==> src/rtl/id_regfile_sb.sv <==
// id_regfile_sb: RV32I 32 x XLEN register file with a per-register pending-write scoreboard.
// Optional write-to-read bypass is compiled in when REGFILE_BYPASS_EN is defined.
module id_regfile_sb #(
  parameter int XLEN   = 32,
  parameter int PEND_W = 2
) (
  input  logic            i_clk,
  input  logic            i_reset,
  input  logic [4:0]      i_rdReg1,
  input  logic [4:0]      i_rdReg2,
  output logic [XLEN-1:0] o_rdData1,
  output logic [XLEN-1:0] o_rdData2,
  output logic            o_hazard1,
  output logic            o_hazard2,
  input  logic            i_issueValid,
  input  logic [4:0]      i_issueRd,
  output logic            o_issueStall,
  input  logic            i_wrSig,
  input  logic [4:0]      i_wrReg,
  input  logic [XLEN-1:0] i_wrData,
  output logic            o_wbUnderflow
);
  localparam logic [PEND_W-1:0] PEND_MAX = {PEND_W{1'b1}};
  localparam logic [PEND_W-1:0] PEND_ONE = {{(PEND_W-1){1'b0}}, 1'b1};

  logic [XLEN-1:0]   regs      [32];
  logic [PEND_W-1:0] pend      [32];
  logic [PEND_W-1:0] pend_next [32];
  logic [31:0]       inc;
  logic [31:0]       dec;
  logic              wr_active;
  logic              issue_stall;
  logic              issue_accept;
  logic              wb_underflow_reg;

  assign wr_active    = i_wrSig & (i_wrReg != 5'd0);
  // A saturated counter can still accept an issue when a writeback frees a slot this cycle.
  assign issue_stall  = i_issueValid & (i_issueRd != 5'd0) & (pend[i_issueRd] == PEND_MAX)
                      & ~(i_wrSig & (i_wrReg == i_issueRd));
  assign issue_accept = i_issueValid & (i_issueRd != 5'd0) & ~issue_stall;
  assign o_issueStall  = issue_stall;
  assign o_wbUnderflow = wb_underflow_reg;

  genvar gi;
  generate
    for (gi = 0; gi < 32; gi++) begin : g_pend
      assign inc[gi] = issue_accept & (i_issueRd == 5'(gi));
      assign dec[gi] = i_wrSig & (i_wrReg == 5'(gi)) & (pend[gi] != '0);
      assign pend_next[gi] = (inc[gi] & ~dec[gi]) ? pend[gi] + PEND_ONE :
                             (dec[gi] & ~inc[gi]) ? pend[gi] - PEND_ONE : pend[gi];
    end
  endgenerate

  always_ff @(posedge i_clk or posedge i_reset) begin
    if (i_reset) begin
      for (int i = 0; i < 32; i++) pend[i] <= '0;
    end else begin
      for (int i = 0; i < 32; i++) pend[i] <= pend_next[i];
    end
  end

  always_ff @(posedge i_clk or posedge i_reset) begin
    if (i_reset) begin
      for (int i = 0; i < 32; i++) regs[i] <= '0;
    end else if (wr_active) begin
      regs[i_wrReg] <= i_wrData;
    end
  end

  always_ff @(posedge i_clk or posedge i_reset) begin
    if (i_reset) begin
      wb_underflow_reg <= 1'b0;
    end else if (wr_active & (pend[i_wrReg] == '0)) begin
      wb_underflow_reg <= 1'b1;
    end
  end

  logic [4:0]      rd_idx  [2];
  logic [XLEN-1:0] rd_data [2];
  logic [1:0]      hazard;

  assign rd_idx[0] = i_rdReg1;
  assign rd_idx[1] = i_rdReg2;

  generate
    for (gi = 0; gi < 2; gi++) begin : g_rd
      logic byp;
`ifdef REGFILE_BYPASS_EN
      assign byp = wr_active & (i_wrReg == rd_idx[gi]);
`else
      assign byp = 1'b0;
`endif
      assign rd_data[gi] = byp ? i_wrData :
                           (rd_idx[gi] == 5'd0) ? '0 : regs[rd_idx[gi]];
      // A bypassed writeback that retires the last pending write resolves the hazard now.
      assign hazard[gi] = (rd_idx[gi] != 5'd0) & (pend[rd_idx[gi]] != '0)
                        & ~(byp & (pend[rd_idx[gi]] == PEND_ONE));
    end
  endgenerate

  assign o_rdData1 = rd_data[0];
  assign o_rdData2 = rd_data[1];
  assign o_hazard1 = hazard[0];
  assign o_hazard2 = hazard[1];
endmodule

==> config.mk <==
export PLATFORM = ihp-sg13g2
export DESIGN_NAME = id_regfile_sb
export DESIGN_NICKNAME = d
export VERILOG_FILES = /design/src/rtl/id_regfile_sb.sv
export SDC_FILE = /design/constraint.sdc
export NUM_CORES = 2
export LEC_CHECK = 0
export BUFFER_PORTS_ARGS = -buffer_cell sg13g2_buf_4
export CAP_MARGIN = 25
export CORE_MARGIN = 25
export CORE_UTILIZATION = 45
export CTS_BUF_LIST = sg13g2_buf_4 sg13g2_buf_8
export DETAILED_ROUTE_END_ITERATION = 7
export PLACE_DENSITY = 0.68
export SLEW_MARGIN = 0
export SYNTH_ARGS = -nofsm -noshare
export SYNTH_HDL_FRONTEND = slang
export SYNTH_SLANG_ARGS = --single-unit
==> constraint.sdc <==
create_clock -name i_clk -period 18.1 [get_ports i_clk]
set_input_delay 0.905 -clock i_clk [delete_from_list [all_inputs] [get_ports i_clk]]
set_output_delay 0.905 -clock i_clk [all_outputs]
set_load 0.02 [all_outputs]
==> results.py <==
metrics = {
    "finish": {
        "num-fill-cells": 12400,
        "sequential_cell_area_um2": 51800,
        "flow.area_growth_from_synthesis_pct": 5.98,
        "num_antenna_cells": 0,
        "fin_nets": 4592,
        "multi_input_area_um2": 49000,
        "final_layout_size_suffix_gt1_share_pct": 7.09,
        "finish.instance_area_um2": 113000,
    },
    "yosys": {
        "synth.lib_cells_used.distinct": 34,
        "syn-num-nets": 4118,
        "synthesis.area_per_instance_um2": 26.2,
        "yosysWarningCount": 1,
        "synth.yosys.seq_area_share_pct": 48.7,
        "synth.ff_latch_count": 1057,
        "most_area_consuming_cells_after_synthesis": "sg13g2_dfrbpq_1, sg13g2_mux4_1, sg13g2_mux2_1",
        "synth.cell_area_um2": 106000,
        "syn-instance-count": 4062,
        "synth_top_area_share_pct": 48.7,
        "ys.flop_type": "sg13g2_dfrbpq_1",
        "synthDominantAreaCellType": "sg13g2_dfrbpq_1",
    },
    "drt": {
        "drcViolationCount": 0,
        "ant_nets": 0,
        "drt-total-wl_um": 234000,
        "routed-via-count": 36200,
        "drt_first_pass_iters": 5,
        "detail_route.iter0.violations": 1977,
        "wl_per_cell_um": 51.4,
        "via_density_per_instance": 7.97,
    },
    "grt": {
        "antenna_found_initial": 0,
        "overall_track_demand_over_capacity_in_global_routing_pct": 10.3,
        "grt_first_pass_wirelength_um": 338000,
        "via_count_of_the_first_global_routing_pass": 39300,
        "globalRouteOverflowTotal": 0,
        "grt_start_max_net_pins": 17,
    },
    "setup_path": {
        "start_kind": "primary input",
        "worst-r2r-setup-slack_ns": 16.20,
        "setup.worst_path.end": "o_rdData1[5]",
        "setup.worst_path.end_class": "primary output",
        "reg2reg_to": "pend[29]",
        "critPathArrivalTime_ns": 4.36,
        "worst_r2r_startpoint": "pend[16]",
        "timing_worst_setup_path_type": "primary input to primary output",
        "crit_fanout": 8,
        "reg2regPathDepth": 9,
        "data_required_critical_path_ns": 17.19,
        "setup.worst_path.start": "i_rdReg1[0]",
    },
    "run": {
        "drv_cap": 0,
    },
    "sta": {
        "slew_headroom_pct": 57.6,
        "final-setup-viol-count": 0,
        "fin_crit_ns": 5.26,
        "final_clock_skew_ns": 0.0181,
        "timing_hold_violations_final": 0,
        "setup_total_negative_slack_ns": 0,
        "number_of_max_fanout_violations_in_the_final_report": 1,
        "post-route-period-util_pct": 29.1,
        "rsz0062_at_grt": "no",
        "maxSlewViolCount": 0,
        "tightestPinTransition_ns": 1.06,
        "holdWs_ns": 0.296,
        "max_freq_ghz": 0.190,
    },
    "die": {
        "initial_core_util_pct": 45.3,
        "die_y_um": 536,
        "die-area_um2": 287000,
        "num_tap_cells": 0,
        "placementRows": 128,
        "core_box_area_um2": 235000,
        "io_pins": 124,
        "fp.dieW_um": 536,
    },
    "pwr": {
        "design_power_total_mw": 6.47,
        "peak_supply_drop_mv": 0.989,
        "powerDensity_nw_per_um2": 57.4,
        "total_leakage_power_nw": 8450,
    },
    "place": {
        "placement.io_buffers": 123,
        "post-dp-hpwl_um": 175000,
        "postPlaceCellArea_um2": 108000,
        "gp_routability_congestion": 0.491,
    },
    "clocking": {
        "cts_tree": "built",
        "cts_buffers": 182,
        "clk_latency_ns": 0.48,
        "cts.path.max_buffers": 4,
        "worst_setup_hold_path_clk_slew_ns": 0.03,
        "cts.repair_timing.setup_buffer_count": 0,
        "cts.repair.resized": 0,
        "htree_levels": 5,
        "tritoncts_num_sinks": 1057,
        "root_buffer": "sg13g2_buf_8",
        "cts_hold_buffers": 0,
    },
    "outcome": {
        "failed_checks": "fanout limit",
        "status": "complete, but fails checks",
    },
    "worst_hold_path": {
        "hold_class": "register to register",
    },
}
worst min-delay path by stage:
stage,end,cells after the start,slack [ns],from
after floorplan,pend[63],1,0.28,pend[63]
final,o_wbUnderflow,1,0.30,o_wbUnderflow
after global placement,o_wbUnderflow,1,0.28,o_wbUnderflow
after detailed placement,o_wbUnderflow,1,0.28,o_wbUnderflow
after CTS,o_wbUnderflow,1,0.29,o_wbUnderflow
after global routing,o_wbUnderflow,1,0.32,o_wbUnderflow
final cells by class:
type                       count  share of cell area, %
clock buffer                 187                   3.92
timing repair buffer         837                   6.18
multi-input combinational   2364                   43.5
sequential                  1057                   46.0
inverter                      94                  0.456
clock inverter                 4                 0.0242
synth_stat cells, types with 10 or more instances:
cell and n:
sg13g2_dfrbpq_1 1057, sg13g2_inv_1 94, sg13g2_buf_8 11, sg13g2_and2_1 32, sg13g2_xor2_1 14, sg13g2_nor2b_1 41
sg13g2_a22oi_1 84, sg13g2_nor3_1 25, sg13g2_a221oi_1 11, sg13g2_buf_1 265, sg13g2_xnor2_1 22, sg13g2_mux2_1 1101
sg13g2_nand2_1 89, sg13g2_o21ai_1 66, sg13g2_nand2b_1 20, sg13g2_a21oi_1 30, sg13g2_a21o_1 11, sg13g2_buf_4 49
sg13g2_or2_1 10, sg13g2_nand4_1 33, sg13g2_mux4_1 591, sg13g2_nand3_1 66, sg13g2_nand3b_1 16, sg13g2_nor2_1 77
sg13g2_buf_2 218
report_power, final:
part / switching, mW / internal, mW
clock: 0.623 / 0.764
sequential: 0.257 / 3.78
combinational: 0.397 / 0.639
logic make-up (layout without fill, tap and decap cells):
group                     after synthesis  after routing  synth area share [%]
and+or+nand+nor                       434            434                  3.63
DFF                                  1057           1057                  48.7
muxes                                1692           1692                  40.0
xor gates and xnor gates               36             36                 0.492
buffers and inverters                 641           1122                  5.23
AOI/OAI and AO/OA                     202            202                  1.96
stage by stage:
step / std cells / setup WS, ns / util [%]
after CTS: 4543 / 12.80 / 48.0
after floorplan: 4062 / 8.12 / -
after global placement: 4352 / 12.92 / 46.1
after detailed placement: 4352 / 12.80 / 46.1
final: 4543 / 12.84 / 48.0
after global routing: 4543 / 12.59 / 48.0
sequential cells by signal, indices dropped and copies added, names as in the netlist:
register and count:
regs 992, pend 64, o_wbUnderflow 1
layer usage:
metal	vias up	global-route usage (%)	wire length, um
Metal1	17700	-	-
Metal2	17900	22.8	113000
Metal3	549	18.4	116000
Metal4	8	0.188	4340
Metal5	-	0.0445	339
worst max-delay path: stages:
cell and delay [ns]:
sg13g2_buf_4 0.07, sg13g2_buf_1 0.22, sg13g2_buf_1 0.22, sg13g2_buf_1 0.32, sg13g2_buf_1 0.28, sg13g2_buf_1 0.28
sg13g2_buf_1 0.26, sg13g2_buf_1 0.31, sg13g2_buf_1 0.33, sg13g2_buf_1 0.31, sg13g2_mux4_1 0.32, sg13g2_mux4_1 0.20
sg13g2_a22oi_1 0.14, sg13g2_inv_1 0.08, sg13g2_buf_4 0.09
layout by cell type, fill, tap and decap left out, drive strengths merged, types with 42 or more instances in the layout:
cell type,synthesis,final
mux2,1101,1101
inv,94,98
o21ai,66,66
nand3,66,66
dfrbpq,1057,1057
a22oi,84,84
mux4,591,591
buf,547,1024
nand2,90,90
nor2b,42,42
nor2,77,77
Power figures use the tool's default switching activity.
